This run uses the IHP SG13G2 PDK with a modified .lib file. The gates' delay, capacitance and power values were changed, so the results differ from those of the original IHP SG13G2. The other PDK files (.lef, .gds, wire RC) are unchanged.

## config.mk

```make
export PLATFORM = ihp-sg13g2
export DESIGN_NAME = shiftreg_universal
export DESIGN_NICKNAME = d
export VERILOG_FILES = /design/src/rtl/shiftreg_universal.sv
export SDC_FILE = /design/constraint.sdc
export NUM_CORES = 1
export LEC_CHECK = 0
export ABC_AREA = 1
export ABC_CLOCK_PERIOD_IN_PS = 800
export BUFFER_PORTS_ARGS = -buffer_cell sg13g2_buf_2
export CAP_MARGIN = 20
export CORE_MARGIN = 25
export CORE_UTILIZATION = 52
export DETAILED_ROUTE_END_ITERATION = 10
export GPL_TIMING_DRIVEN = 0
export HOLD_SLACK_MARGIN = 0.12
export LIB_FILES = /design/modified/sg13g2_stdcell_typ_1p20V_25C.lib
export MAX_ROUTING_LAYER = Metal4
export PLACE_DENSITY = 0.86
export SETUP_SLACK_MARGIN = 0.5
export SYNTH_ARGS = -nofsm -noshare
export SYNTH_HDL_FRONTEND = slang
export SYNTH_SLANG_ARGS = --single-unit
```

## constraint.sdc

```tcl
create_clock -name clk -period 0.8 [get_ports clk]
set_input_delay 0.04 -clock clk [delete_from_list [all_inputs] [get_ports clk]]
set_output_delay 0.04 -clock clk [all_outputs]
set_load 0.01 [all_outputs]
```

## src/rtl/shiftreg_universal.sv

```systemverilog
// Universal shift register: DEPTH stages of WIDTH bits with hold / shift right / shift left / parallel load.
// Optional rotate-select port is enabled by defining SHIFTREG_ROTATE_EN.

module shiftreg_stage #(
  parameter int WIDTH = 4
) (
  input  logic             clk,
  input  logic             clear,
  input  logic             en,
  input  logic [1:0]       mode,
  input  logic [WIDTH-1:0] from_lo,
  input  logic [WIDTH-1:0] from_hi,
  input  logic [WIDTH-1:0] load_w,
  output logic [WIDTH-1:0] q
);
  always_ff @(posedge clk) begin
    if (clear) q <= '0;
    else if (en) begin
      case (mode)
        2'b01:   q <= from_lo;
        2'b10:   q <= from_hi;
        2'b11:   q <= load_w;
        default: q <= q;
      endcase
    end
  end
endmodule

module shiftreg_universal #(
  parameter int WIDTH = 4,
  parameter int DEPTH = 4,
  localparam int FW   = $clog2(DEPTH+1)
) (
  input  logic                   clk,
  input  logic                   clear,
  input  logic                   en,
  input  logic [1:0]             mode,
  input  logic [WIDTH-1:0]       sin_r,
  input  logic [WIDTH-1:0]       sin_l,
  input  logic [DEPTH*WIDTH-1:0] pin,
`ifdef SHIFTREG_ROTATE_EN
  input  logic                   rot,
`endif
  output logic [DEPTH*WIDTH-1:0] pout,
  output logic [WIDTH-1:0]       sout_r,
  output logic [WIDTH-1:0]       sout_l,
  output logic [FW-1:0]          fill,
  output logic                   full
);
`ifndef SHIFTREG_ROTATE_EN
  logic rot;
  assign rot = 1'b0;
`endif

  logic [DEPTH-1:0][WIDTH-1:0] q;
  logic [WIDTH-1:0]            head_r, head_l;
  logic [FW-1:0]               fill_nxt;
  logic                        is_shift;

  // Rotate feeds each end from the opposite end's current word.
  assign head_r = rot ? q[DEPTH-1] : sin_r;
  assign head_l = rot ? q[0]       : sin_l;

  for (genvar i = 0; i < DEPTH; i++) begin : g_stage
    logic [WIDTH-1:0] lo, hi;
    if (i == 0) begin : g_first
      assign lo = head_r;
    end else begin : g_lo
      assign lo = q[i-1];
    end
    if (i == DEPTH-1) begin : g_last
      assign hi = head_l;
    end else begin : g_hi
      assign hi = q[i+1];
    end
    shiftreg_stage #(.WIDTH(WIDTH)) u_stage (
      .clk     (clk),
      .clear   (clear),
      .en      (en),
      .mode    (mode),
      .from_lo (lo),
      .from_hi (hi),
      .load_w  (pin[i*WIDTH +: WIDTH]),
      .q       (q[i])
    );
  end

  assign is_shift = (mode == 2'b01) || (mode == 2'b10);

  always_comb begin
    fill_nxt = fill;
    if (mode == 2'b11) fill_nxt = FW'(DEPTH);
    else if (is_shift && !rot && (fill != FW'(DEPTH))) fill_nxt = fill + FW'(1);
  end

  // full is registered alongside fill so both flip on the same edge.
  always_ff @(posedge clk) begin
    if (clear) begin
      fill <= '0;
      full <= 1'b0;
    end else if (en) begin
      fill <= fill_nxt;
      full <= (fill_nxt == FW'(DEPTH));
    end
  end

  assign pout   = q;
  assign sout_r = q[DEPTH-1];
  assign sout_l = q[0];
endmodule

```

## ihp-sg13g2_excerpts/config.mk

```make
# From ihp-sg13g2/config.mk (excerpt)
# The design's config.mk overrides what is set with ?=.
export DONT_USE_CELLS += \
sg13g2_lgcp_1 \
sg13g2_sighold \
sg13g2_slgcp_1 \
sg13g2_dfrbp_2
export MIN_ROUTING_LAYER    ?= Metal2
export MAX_ROUTING_LAYER    ?= Metal5
```

## ihp-sg13g2_excerpts/tech.lef

```lef
# From ihp-sg13g2/lef/sg13g2_tech.lef (excerpt)
LAYER Metal1
  TYPE ROUTING ;
  DIRECTION HORIZONTAL ;
  PITCH 0.42 ;
  WIDTH 0.16 ;
END Metal1
LAYER Metal2
  TYPE ROUTING ;
  DIRECTION VERTICAL ;
  PITCH 0.48 ;
  WIDTH 0.20 ;
END Metal2
LAYER Metal3
  TYPE ROUTING ;
  DIRECTION HORIZONTAL ;
  PITCH 0.42 ;
  WIDTH 0.20 ;
END Metal3
LAYER Metal4
  TYPE ROUTING ;
  DIRECTION VERTICAL ;
  PITCH 0.48 ;
  WIDTH 0.20 ;
END Metal4
LAYER Metal5
  TYPE ROUTING ;
  DIRECTION HORIZONTAL ;
  PITCH 0.42 ;
  WIDTH 0.20 ;
END Metal5
# From ihp-sg13g2/lef/sg13g2_stdcell.lef (excerpt)
SITE CoreSite
  CLASS CORE ;
  SIZE 0.48 BY 3.78 ;
END CoreSite
```

## ihp-sg13g2_excerpts/setRC.tcl

```tcl
# From ihp-sg13g2/setRC.tcl (excerpt)
# Resistance in kohm and capacitance in pF, per um of wire. Final timing uses extracted values instead.
set_layer_rc -layer Metal2 -resistance 2.53519E-03 -capacitance 1.69121E-04
set_layer_rc -layer Metal3 -resistance 1.54329E-03 -capacitance 1.82832E-04
set_layer_rc -layer Metal4 -resistance 6.31424E-04 -capacitance 1.66454E-04
set_layer_rc -layer Metal5 -resistance 6.84051E-04 -capacitance 8.57431E-05
set_wire_rc -signal -resistance 2.07259E-03 -capacitance 1.73072E-04
set_wire_rc -clock -resistance 2.48603E-03 -capacitance 1.44812E-04
```

## ihp-sg13g2_excerpts/modified/cells.lib

```liberty
/* modified .lib: these are not the original PDK's values */
/* Excerpt of the modified library that the flow read. It holds, for a selection of cell families,
   the type with the most total area after synthesis of run 1. It also covers part of the worst
   setup path after synthesis of run 1. Some of that path's arcs have their delay table, with only
   the index points near the path's slews and loads. The other tables are samples, cut to their
   first index points. Other cells, attributes and tables are omitted. */
/* /design/modified/sg13g2_stdcell_typ_1p20V_25C.lib (modified) */
library (sg13g2_stdcell_typ_1p20V_25C) {
  delay_model : table_lookup;
  capacitive_load_unit (1,pf);
  leakage_power_unit : "1pW";
  time_unit : "1ns";
  voltage_unit : "1V";
  nom_voltage : 1.2;
  power_lut_template (POWER_7x7ds1) {
    variable_1 : input_transition_time;
    variable_2 : total_output_net_capacitance;
  }
  lu_table_template (TIMING_DELAY_7x7ds1) {
    variable_1 : input_net_transition;
    variable_2 : total_output_net_capacitance;
  }
  power_lut_template (passive_POWER_7x1ds1) {
    variable_1 : input_transition_time;
  }
  cell (sg13g2_a21oi_2) {
    area : 14.5152;
    pin (Y) {
      direction : "output";
      function : "!((A1*A2)+B1)";
      timing () {
        related_pin : "A1";
        timing_sense : negative_unate;
        timing_type : combinational;
        cell_rise (TIMING_DELAY_7x7ds1) {
          index_1 ("0.0186, 0.0966");
          index_2 ("0.001, 0.0468");
          values ( \
            "0.0247597, 0.103542", \
            "0.0390328, 0.122318" \
          );
        }
      }
    }
    pin (A1) {
      direction : "input";
      capacitance : 0.00552239;
      rise_capacitance : 0.0054702;
      fall_capacitance : 0.00557456;
    }
    pin (A2) {
      direction : "input";
      capacitance : 0.00577627;
      rise_capacitance : 0.00586279;
      fall_capacitance : 0.00568974;
    }
    pin (B1) {
      direction : "input";
      capacitance : 0.0053581;
      rise_capacitance : 0.00549257;
      fall_capacitance : 0.00522363;
    }
  }
  cell (sg13g2_a221oi_1) {
    area : 14.5152;
    cell_leakage_power : 91.5565;
    pin (Y) {
      direction : "output";
      function : "!((A1*A2)+(B1*B2)+C1)";
      internal_power () {
        related_pin : "C1";
        rise_power (POWER_7x7ds1) {
          index_1 ("0.0186, 0.0966, 0.174");
          index_2 ("0.001, 0.0234");
          values ( \
            "0.00394583, 0.00427667", \
            "0.00379413, 0.00402364", \
            "0.00393664, 0.00402888" \
          );
        }
      }
    }
    pin (A1) {
      direction : "input";
      capacitance : 0.00281822;
      rise_capacitance : 0.00279419;
      fall_capacitance : 0.00284226;
    }
    pin (A2) {
      direction : "input";
      capacitance : 0.00285235;
      rise_capacitance : 0.00289822;
      fall_capacitance : 0.00280648;
    }
    pin (B1) {
      direction : "input";
      capacitance : 0.0027783;
      rise_capacitance : 0.0027704;
      fall_capacitance : 0.00278621;
    }
    pin (B2) {
      direction : "input";
      capacitance : 0.00286956;
      rise_capacitance : 0.00293099;
      fall_capacitance : 0.00280814;
    }
    pin (C1) {
      direction : "input";
      capacitance : 0.0027131;
      rise_capacitance : 0.0027867;
      fall_capacitance : 0.00263951;
    }
  }
  cell (sg13g2_buf_1) {
    area : 7.2576;
    cell_leakage_power : 57.3648;
    pin (X) {
      direction : "output";
      function : "A";
      timing () {
        related_pin : "A";
        timing_sense : positive_unate;
        timing_type : combinational;
        cell_rise (TIMING_DELAY_7x7ds1) {
          index_1 ("0.0186, 0.0966, 0.174");
          index_2 ("0.001, 0.0234");
          values ( \
            "0.0263415, 0.061117", \
            "0.0439764, 0.0790908", \
            "0.0550076, 0.0905129" \
          );
        }
      }
    }
    pin (A) {
      direction : "input";
      capacitance : 0.00228602;
      rise_capacitance : 0.00231566;
      fall_capacitance : 0.00225639;
    }
  }
  cell (sg13g2_dfrbpq_1) {
    area : 48.9888;
    cell_leakage_power : 250.153;
    pin (Q) {
      direction : "output";
      function : "IQ";
      timing () {
        related_pin : "CLK";
        timing_sense : non_unate;
        timing_type : rising_edge;
        cell_rise (TIMING_DELAY_7x7ds1) {
          index_1 ("0.0186, 0.0966");
          index_2 ("0.0234, 0.039");
          values ( \
            "0.172814, 0.2066", \
            "0.202568, 0.236445" \
          );
        }
      }
    }
    pin (CLK) {
      direction : "input";
      capacitance : 0.00249271;
      rise_capacitance : 0.00267242;
      fall_capacitance : 0.00228306;
      internal_power () {
        rise_power (passive_POWER_7x1ds1) {
          index_1 ("0.0186, 0.0966, 0.174");
          values ( \
            "0.0114887, 0.0110869, 0.0111144" \
          );
        }
      }
    }
    pin (D) {
      direction : "input";
      capacitance : 0.00127766;
      rise_capacitance : 0.00126858;
      fall_capacitance : 0.00128675;
    }
    pin (RESET_B) {
      direction : "input";
      capacitance : 0.00457799;
      rise_capacitance : 0.00458693;
      fall_capacitance : 0.00457054;
    }
    ff (IQ,IQN) {
      clear : "RESET_B'";
      clocked_on : "CLK";
      next_state : "D";
    }
  }
  cell (sg13g2_inv_1) {
    area : 5.4432;
    cell_leakage_power : 28.9815;
    pin (Y) {
      direction : "output";
      function : "!(A)";
      timing () {
        related_pin : "A";
        timing_sense : negative_unate;
        timing_type : combinational;
        cell_rise (TIMING_DELAY_7x7ds1) {
          index_1 ("0.0186, 0.0966");
          index_2 ("0.001, 0.0234");
          values ( \
            "0.0150122, 0.0619747", \
            "0.0290784, 0.0929867" \
          );
        }
      }
      internal_power () {
        related_pin : "A";
        rise_power (POWER_7x7ds1) {
          index_1 ("0.0186, 0.0966, 0.174");
          index_2 ("0.001, 0.0234, 0.039");
          values ( \
            "0.00119951, 0.0015425, 0.00153778", \
            "0.00119916, 0.00135157, 0.00141213", \
            "0.00134411, 0.00130757, 0.00134415" \
          );
        }
      }
    }
    pin (A) {
      direction : "input";
      capacitance : 0.00349829;
      rise_capacitance : 0.00356142;
      fall_capacitance : 0.00343517;
    }
  }
  cell (sg13g2_nand2_1) {
    area : 7.2576;
    cell_leakage_power : 34.9356;
    pin (Y) {
      direction : "output";
      function : "!(A*B)";
    }
    pin (A) {
      direction : "input";
      capacitance : 0.00291479;
      rise_capacitance : 0.00295692;
      fall_capacitance : 0.00287266;
    }
    pin (B) {
      direction : "input";
      capacitance : 0.0030079;
      rise_capacitance : 0.00312699;
      fall_capacitance : 0.0028888;
    }
  }
  cell (sg13g2_nand3_1) {
    area : 9.072;
    pin (Y) {
      direction : "output";
      function : "!(A*B*C)";
      timing () {
        related_pin : "A";
        timing_sense : negative_unate;
        timing_type : combinational;
        cell_fall (TIMING_DELAY_7x7ds1) {
          index_1 ("0.0186, 0.0966");
          index_2 ("0.001, 0.0234, 0.039");
          values ( \
            "0.0241613, 0.0991337, 0.150318", \
            "0.0381813, 0.119395, 0.170871" \
          );
        }
      }
      timing () {
        related_pin : "C";
        timing_sense : negative_unate;
        timing_type : combinational;
        cell_fall (TIMING_DELAY_7x7ds1) {
          index_1 ("0.0186, 0.0966");
          index_2 ("0.001, 0.0234");
          values ( \
            "0.0314331, 0.105882", \
            "0.0455911, 0.12307" \
          );
        }
      }
    }
    pin (A) {
      direction : "input";
      capacitance : 0.00290857;
      rise_capacitance : 0.0029449;
      fall_capacitance : 0.00287224;
    }
    pin (B) {
      direction : "input";
      capacitance : 0.00303958;
      rise_capacitance : 0.00314606;
      fall_capacitance : 0.00293311;
    }
    pin (C) {
      direction : "input";
      capacitance : 0.00300896;
      rise_capacitance : 0.00313125;
      fall_capacitance : 0.00288667;
    }
  }
  cell (sg13g2_nor2_1) {
    area : 7.2576;
    cell_leakage_power : 51.4126;
    pin (Y) {
      direction : "output";
      function : "!(A+B)";
    }
    pin (A) {
      direction : "input";
      capacitance : 0.00337515;
      rise_capacitance : 0.00334352;
      fall_capacitance : 0.00340679;
    }
    pin (B) {
      direction : "input";
      capacitance : 0.00324016;
      rise_capacitance : 0.00332197;
      fall_capacitance : 0.00315833;
    }
  }
  cell (sg13g2_nor2b_1) {
    area : 9.072;
    pin (Y) {
      direction : "output";
      function : "!(A+!B_N)";
      timing () {
        related_pin : "A";
        timing_sense : negative_unate;
        timing_type : combinational;
        cell_fall (TIMING_DELAY_7x7ds1) {
          index_1 ("0.0186, 0.0966");
          index_2 ("0.001, 0.0234, 0.039");
          values ( \
            "0.0131189, 0.0442275, 0.0649266", \
            "0.0258475, 0.0718728, 0.0943698" \
          );
        }
      }
    }
    pin (A) {
      direction : "input";
      capacitance : 0.00324506;
      rise_capacitance : 0.00332709;
      fall_capacitance : 0.00316303;
    }
    pin (B_N) {
      direction : "input";
      capacitance : 0.00251518;
      rise_capacitance : 0.0025487;
      fall_capacitance : 0.00248167;
    }
  }
  cell (sg13g2_o21ai_1) {
    area : 9.072;
    cell_leakage_power : 82.316;
    pin (Y) {
      direction : "output";
      function : "!((A1+A2)*B1)";
      timing () {
        related_pin : "A1";
        timing_sense : negative_unate;
        timing_type : combinational;
        cell_rise (TIMING_DELAY_7x7ds1) {
          index_1 ("0.0186, 0.0966");
          index_2 ("0.001, 0.0234, 0.039");
          values ( \
            "0.0608258, 0.203501, 0.301195", \
            "0.086767, 0.232989, 0.330942" \
          );
        }
      }
    }
    pin (A1) {
      direction : "input";
      capacitance : 0.00350641;
      rise_capacitance : 0.00360275;
      fall_capacitance : 0.00341008;
    }
    pin (A2) {
      direction : "input";
      capacitance : 0.00347422;
      rise_capacitance : 0.00366864;
      fall_capacitance : 0.00327981;
    }
    pin (B1) {
      direction : "input";
      capacitance : 0.00333802;
      rise_capacitance : 0.0034316;
      fall_capacitance : 0.00324443;
    }
  }
  cell (sg13g2_tiehi) {
    area : 7.2576;
    cell_leakage_power : 27.8717;
    pin (L_HI) {
      direction : "output";
      function : "1";
    }
  }
}
```

Results with the modified .lib:
# Use of the excerpt's cells after synthesis of run 1
# synth_cell_usage
cell_type,count,area_um2
dfrbpq_1,20,979.8
a221oi_1,16,232.2
inv_1,27,147.0
nand2_1,15,108.9
o21ai_1,11,99.8
buf_1,12,87.1
nand3_1,3,27.2
nor2_1,3,21.8
a21oi_2,1,14.5
nor2b_1,1,9.1
tiehi,1,7.3
types not in the excerpt (10),40,397.0
all cells,150,2131.6

# Cell delays on the worst setup path before layout of run 1
# OpenSTA, ideal clock, no wires.
# synth_launch
path_kind,register -> register
launch_clock_arrival_ns,0.0000
# synth_path_arcs
cell_type,pins,edges,input_slew_ns,output_load_pF,cell_delay_ns,t_out_ns
dfrbpq_1,CLK->Q,rise->rise,0.0000,0.0259,0.1711,0.1711
nand3_1,C->Y,rise->fall,0.0882,0.0058,0.0604,0.2315
nand2_1,A->Y,fall->rise,0.0426,0.0033,0.0201,0.2516
nor2b_1,A->Y,rise->fall,0.0186,0.0061,0.0202,0.2719
nor2b_2,A->Y,fall->rise,0.0198,0.0063,0.0280,0.2999
nand3_1,A->Y,rise->fall,0.0268,0.0056,0.0411,0.3410
a21oi_2,A1->Y,fall->rise,0.0392,0.0013,0.0290,0.3700
# synth_path_end
arrival_ns,0.3700
t_required_ns,0.7094
path_slack_ns,0.3394

Results with the modified .lib:
==> results of run 1 <==
[synthesized netlist by cell type]
cell type  instances
nand2_1           15
dfrbpq_1          20
nor2b_1            1
nand3_1            3
inv_4              2
buf_1             12
a221oi_1          16
nand2_2            2
nor2b_2            1
nor2_1             3
a21oi_1           18
tiehi              1
inv_1             27
nand4_1            1
a21oi_2            1
buf_4              1
a22oi_1            9
o21ai_1           11
buf_2              3
nand3b_1           1
inv_2              2
[per-stage QoR]
stage	cell area, um^2	hold WS (ns)	setup slack [ns]	std cells
finish	3600	0.0164	0.251	277
CTS	3370	0.0213	0.312	261
global placement	2830	0.150	0.275	224
global route	3600	0.0132	0.234	277
floorplan	2340	0.0891	0.362	169
detailed placement	2890	0.124	0.221	232
[metal layers]
metal | global-route usage | part of all wire
Metal2 | 0.211 | 0.47
Metal3 | 0.109 | 0.39
Metal4 | 0.00374 | 0.14
Metal5 | - | 0
[state kept, by name (all words and copies together) (netlist names)]
register and cells:
g_stage.u_stage.q 16, fill 3, full 1
[logic make-up (layout without fill, tap and decap cells)]
| family | Yosys count | after routing | synth area share |
|---|---|---|---|
| and+or+nand+nor | 27 | 27 | 0.106 |
| buffers and inverters | 47 | 155 | 0.146 |
| DFF | 20 | 20 | 0.460 |
| other | 1 | 20 | 0.00340 |
| AOI/OAI and AO/OA | 55 | 55 | 0.285 |
[path summary, 6_finish.rpt]
check,slack [ns],to,from
max,0.25,fill[2]$_SDFFE_PP0P_,fill[1]$_SDFFE_PP0P_
min reg2reg,0.23,g_stage[0].u_stage.q[2]$_SDFFE_PP0P_,g_stage[0].u_stage.q[2]$_SDFFE_PP0P_
max reg2reg,0.25,fill[2]$_SDFFE_PP0P_,fill[1]$_SDFFE_PP0P_
min,0.02,fill[0]$_SDFFE_PP0P_,en
[power by group through the flow]
stage / clock network, mW / registers, mW / logic (mW)
after detailed placement: 0 / 1.57 / 0.378
after global placement: 0 / 1.56 / 0.353
after floorplan: 0 / 1.57 / 0.182
after CTS: 0.380 / 1.56 / 0.478
final: 0.400 / 1.57 / 0.579
after global routing: 0.431 / 1.57 / 0.620
[cell type report]
type                            instances  share of cell area
Timing Repair Buffer                  100               0.314
Sequential cell                        20               0.282
Buffer                                 16              0.0443
Multi-Input combinational cell         82               0.245
Inverter                               31              0.0559
Tie cell                               20              0.0403
Clock buffer                            8              0.0186
[repair_timing]
action,4_1_cts,5_1_grt
endpoints found under the setup margin,48,48
resized for setup,45,14
pin swaps,14,10
setup buffers,21,16
endpoints found under the hold margin,19,17
==> impl_metrics.env, run 1 <==
export IMPL_antennaDiodeCount=0
export IMPL_initial_core_util=0.556
export IMPL_critPathBufInv=2
export IMPL_combPwrFrac=0.227
export IMPL_clk_latency_ns=0.10
export IMPL_path_class="flip-flop to flip-flop"
export IMPL_mostFrequentLayoutCell="buf_2"
export IMPL_critPathCaptureType="flip-flop"
export IMPL_grt_total_usage=0.108
export IMPL_switching_share=0.237
export IMPL_max_freq_mhz=1820
export IMPL_wl_metal3_um=3620
export IMPL_cap_violations=0
export IMPL_synth_area_mm2=0.00213
export IMPL_grt_pass1_vias=1550
export IMPL_syn_area_per_cell_um2=14.2
export IMPL_seq_area_mm2=0.00102
export IMPL_drive_gt1_frac=0.480
export IMPL_drc=0
export IMPL_tightest_slew_ns=0.121
export IMPL_p_clk_frac=0.157
export IMPL_rr_worst_depth=7
export IMPL_powerDensity_mw_per_mm2=707
export IMPL_nNetsFinal=305
export IMPL_antenna_found_initial=0
export IMPL_ant_nets=0
export IMPL_max_stage_delay_ns=0.16
export IMPL_intPower_mw=1.94
export IMPL_final_cell_mix="buf_2 (70), buf_1 (38), dfrbpq_2 (20), tiehi (20), inv_1 (19)"
export IMPL_synth_top_cell_area_share=0.460
export IMPL_cpLargestDelayFamily="simple AND/OR/NAND/NOR gates"
export IMPL_power_frac_seq=0.616
export IMPL_ys_seq_area_frac=0.460
export IMPL_fin_setup_tns_ns=0
export IMPL_grt_first_pass_wirelength_um=10800
export IMPL_drt_wl_total_um=9240
export IMPL_cp_max_fo=3
export IMPL_clkTransAtPathRegs_ns=0.04
export IMPL_dr_total_vias=1764
export IMPL_dr_first_iter_drc_count=230
export IMPL_ctsLongestPathBuffers=2
export IMPL_vdd_drop_max_uv=7170
export IMPL_post_route_util=0.940
export IMPL_netlist_instances=150
export IMPL_power_switching_mw=0.605
export IMPL_design_core_area_mm2=0.00383
export IMPL_period_minus_slack_ns=0.549
export IMPL_leakage_nw=30.0
export IMPL_synth_warning_count=1
export IMPL_slowest_stage="dfrbpq_2"
export IMPL_cts_sinks=20
export IMPL_wl_metal2_um=4300
export IMPL_ys_types=21
export IMPL_wl_metal4_um=1310
export IMPL_ys_seq_elements=20
export IMPL_relSlewSlack=0.952
export IMPL_fill_cells=89
export IMPL_synth_largest_area_cell="dfrbpq_1"
export IMPL_crit_cells=7
export IMPL_required_ns=0.81
export IMPL_finalHoldViolCount=0
export IMPL_root_buffer="buf_2"
export IMPL_outcome="finished clean"
export IMPL_viasPerCell=6.37
export IMPL_port_buffers=55
export IMPL_hold_depth=2
export IMPL_clock_skew_ns=0.00594
export IMPL_h_tree_depth=2
export IMPL_setup_viol_count_final=0
export IMPL_first_pass_iters=4
export IMPL_synth_area_leaders="dfrbpq_1 (46%), a221oi_1 (11%), a21oi_1 (7.7%), inv_1 (6.9%), nand2_1 (5.1%)"
export IMPL_gp_congestion=0.707
export IMPL_numCtsBuffers=5
export IMPL_rsz0062_at_grt="true"
export IMPL_row_count=16
export IMPL_die_area_mm2=0.0130
export IMPL_wl_per_cell_um=33.4
export IMPL_cp_data_arrival_time_ns=0.56
export IMPL_period_share=0.686
export IMPL_finalPower_mw=2.55
export IMPL_cp_start_kind="flip-flop"
export IMPL_area_delta_synth_final_pct=68.9
export IMPL_multiInputGateArea_um2=882
export IMPL_drv_slew=0
export IMPL_drv_fanout=0
export IMPL_grt_ovfl_total=0
export IMPL_path_cells="nand3_1, buf_4, buf_1, nand2_1, nand3_1, nor2_1, nor2_1"
export IMPL_die_y_um=114
export IMPL_hold_path_class="input port to flip-flop"
export IMPL_io_pins=57
export IMPL_grt_max_degree=9
export IMPL_cts_tree="built"
export IMPL_taps=0
export IMPL_die_x_um=114
export IMPL_dpl_hpwl_um=5160
Note: power is estimated with default switching activity, not from simulation.
==> run 2, diff against run 1 <==
- CORE_UTILIZATION: 52 -> 49
- PLACE_DENSITY: 0.86 -> 0.81
Results with the modified .lib:
==> impl_metrics.env, run 2 (synthesized netlist as in run 1, its figures left out) <==
export IMPL_outcome="finished clean"
export IMPL_die_y_um=116
export IMPL_antennaDiodeCount=0
export IMPL_clkTransAtPathRegs_ns=0.03
export IMPL_grt_pass1_vias=1475
export IMPL_period_minus_slack_ns=0.495
export IMPL_clock_skew_ns=0.00305
export IMPL_finalHoldViolCount=0
export IMPL_period_share=0.619
export IMPL_die_x_um=116
export IMPL_nNetsFinal=300
export IMPL_drc=0
export IMPL_vdd_drop_max_uv=6260
export IMPL_largest_reg_flops=16
export IMPL_drive_gt1_frac=0.498
export IMPL_switching_share=0.220
export IMPL_final_cell_mix="buf_2 (62), buf_1 (33), dfrbpq_2 (20), tiehi (20), inv_1 (19)"
export IMPL_port_buffers=55
export IMPL_design_core_area_mm2=0.00419
export IMPL_grt_total_usage=0.0989
export IMPL_gp_congestion=0.659
export IMPL_mostFrequentLayoutCell="buf_2"
export IMPL_relSlewSlack=0.951
export IMPL_grt_first_pass_wirelength_um=10600
export IMPL_io_pins=57
export IMPL_dr_first_iter_drc_count=142
export IMPL_wl_per_cell_um=28.1
export IMPL_intPower_mw=1.96
export IMPL_p_clk_frac=0.144
export IMPL_fill_cells=123
export IMPL_area_delta_synth_final_pct=72.4
export IMPL_initial_core_util=0.508
export IMPL_tightest_slew_ns=0.122
export IMPL_leakage_nw=39.1
export IMPL_cts_sinks=20
export IMPL_rr_worst_depth=4
export IMPL_dr_total_vias=1578
export IMPL_powerDensity_mw_per_mm2=683
export IMPL_finalWorstSetupSlack_ns=0.305
export IMPL_clk_latency_ns=0.10
export IMPL_grt_ovfl_total=0
export IMPL_viasPerCell=5.82
export IMPL_finalPower_mw=2.51
export IMPL_critPathCaptureType="flip-flop"
export IMPL_cp_data_arrival_time_ns=0.50
export IMPL_h_tree_depth=2
export IMPL_rsz0062_at_grt="true"
export IMPL_cp_start_kind="flip-flop"
export IMPL_ctsLongestPathBuffers=2
export IMPL_setup_viol_count_final=0
export IMPL_power_switching_mw=0.553
export IMPL_path_class="flip-flop to flip-flop"
export IMPL_ant_nets=0
export IMPL_row_count=17
export IMPL_root_buffer="buf_2"
export IMPL_drt_wl_total_um=7620
export IMPL_drv_slew=0
export IMPL_hold_depth=2
export IMPL_grt_max_degree=9
export IMPL_drv_fanout=0
export IMPL_dpl_hpwl_um=5190
export IMPL_cap_violations=0
export IMPL_numCtsBuffers=5
export IMPL_antenna_found_initial=0
export IMPL_power_frac_seq=0.624
export IMPL_combPwrFrac=0.231
export IMPL_hold_path_class="input port to flip-flop"
export IMPL_cts_tree="built"
export IMPL_required_ns=0.80
export IMPL_fin_setup_tns_ns=0
export IMPL_dp_slack_ns=0.214
export IMPL_top_regs="g_stage.u_stage.q (16), fill (3), full (1)"
export IMPL_first_pass_iters=4
export IMPL_max_freq_mhz=2020
export IMPL_die_area_mm2=0.0134
export IMPL_regMostFlops="g_stage.u_stage.q"
export IMPL_cp_max_fo=3
export IMPL_taps=0
## run 2: cell type report
| class | count | area [um^2] | share of cell area |
|---|---|---|---|
| Buffer | 16 | 160 | 0.0434 |
| Clock buffer | 7 | 59.9 | 0.0163 |
| Inverter | 31 | 201 | 0.0548 |
| Multi-Input combinational cell | 82 | 900 | 0.245 |
| Sequential cell | 20 | 1020 | 0.276 |
| Tie cell | 20 | 145 | 0.0395 |
| Timing Repair Buffer | 95 | 1190 | 0.325 |
## run 2: final timing paths
kind | startpoint | end | slack (ns)
hold reg to reg | full$_SDFFE_PP0P_ | full$_SDFFE_PP0P_ | 0.22
hold / removal | clear | g_stage[1].u_stage.q[2]$_SDFFE_PP0P_ | 0.02
setup / recovery | g_stage[3].u_stage.q[1]$_SDFFE_PP0P_ | g_stage[2].u_stage.q[1]$_SDFFE_PP0P_ | 0.30
setup reg to reg | g_stage[3].u_stage.q[1]$_SDFFE_PP0P_ | g_stage[2].u_stage.q[1]$_SDFFE_PP0P_ | 0.30
## run 2: metal layers
| layer | track usage | part of all wire | wire length (um) |
|---|---|---|---|
| Metal2 | 0.179 | 0.46 | 3540 |
| Metal4 | 0.00102 | 0.11 | 827 |
| Metal5 | - | 0 | 0 |
| Metal3 | 0.112 | 0.43 | 3260 |
## run 2: metrics by stage
step	instances	hold slack (ns)	instance area, um^2	utilization
floorplan	169	0.0891	2340	-
global placement	224	0.153	2830	0.676
detailed placement	232	0.124	2890	0.689
CTS	259	0.0218	3400	0.810
global route	271	0.0228	3680	0.876
finish	271	0.0248	3680	0.876
## run 2: repair_timing
item                       CTS  global route
pin swaps                   13            10
setup buffers               20            12
resized for setup           47            25
setup endpoints to repair   48            48
hold endpoints to repair    20            18
## run 2: power by group through the flow
stage	sequential, mW	combinational [mW]	clock (mW)
after floorplan	1.57	0.182	0
after global placement	1.56	0.353	0
after detailed placement	1.57	0.376	0
after CTS	1.56	0.483	0.358
after global routing	1.57	0.628	0.399
final	1.57	0.581	0.363
## run 2: critical path, cell delays in order, from the launching register on
cell      delay, ns
dfrbpq_2       0.15
inv_2          0.03
o21ai_1        0.11
inv_1          0.04
a221oi_1       0.07
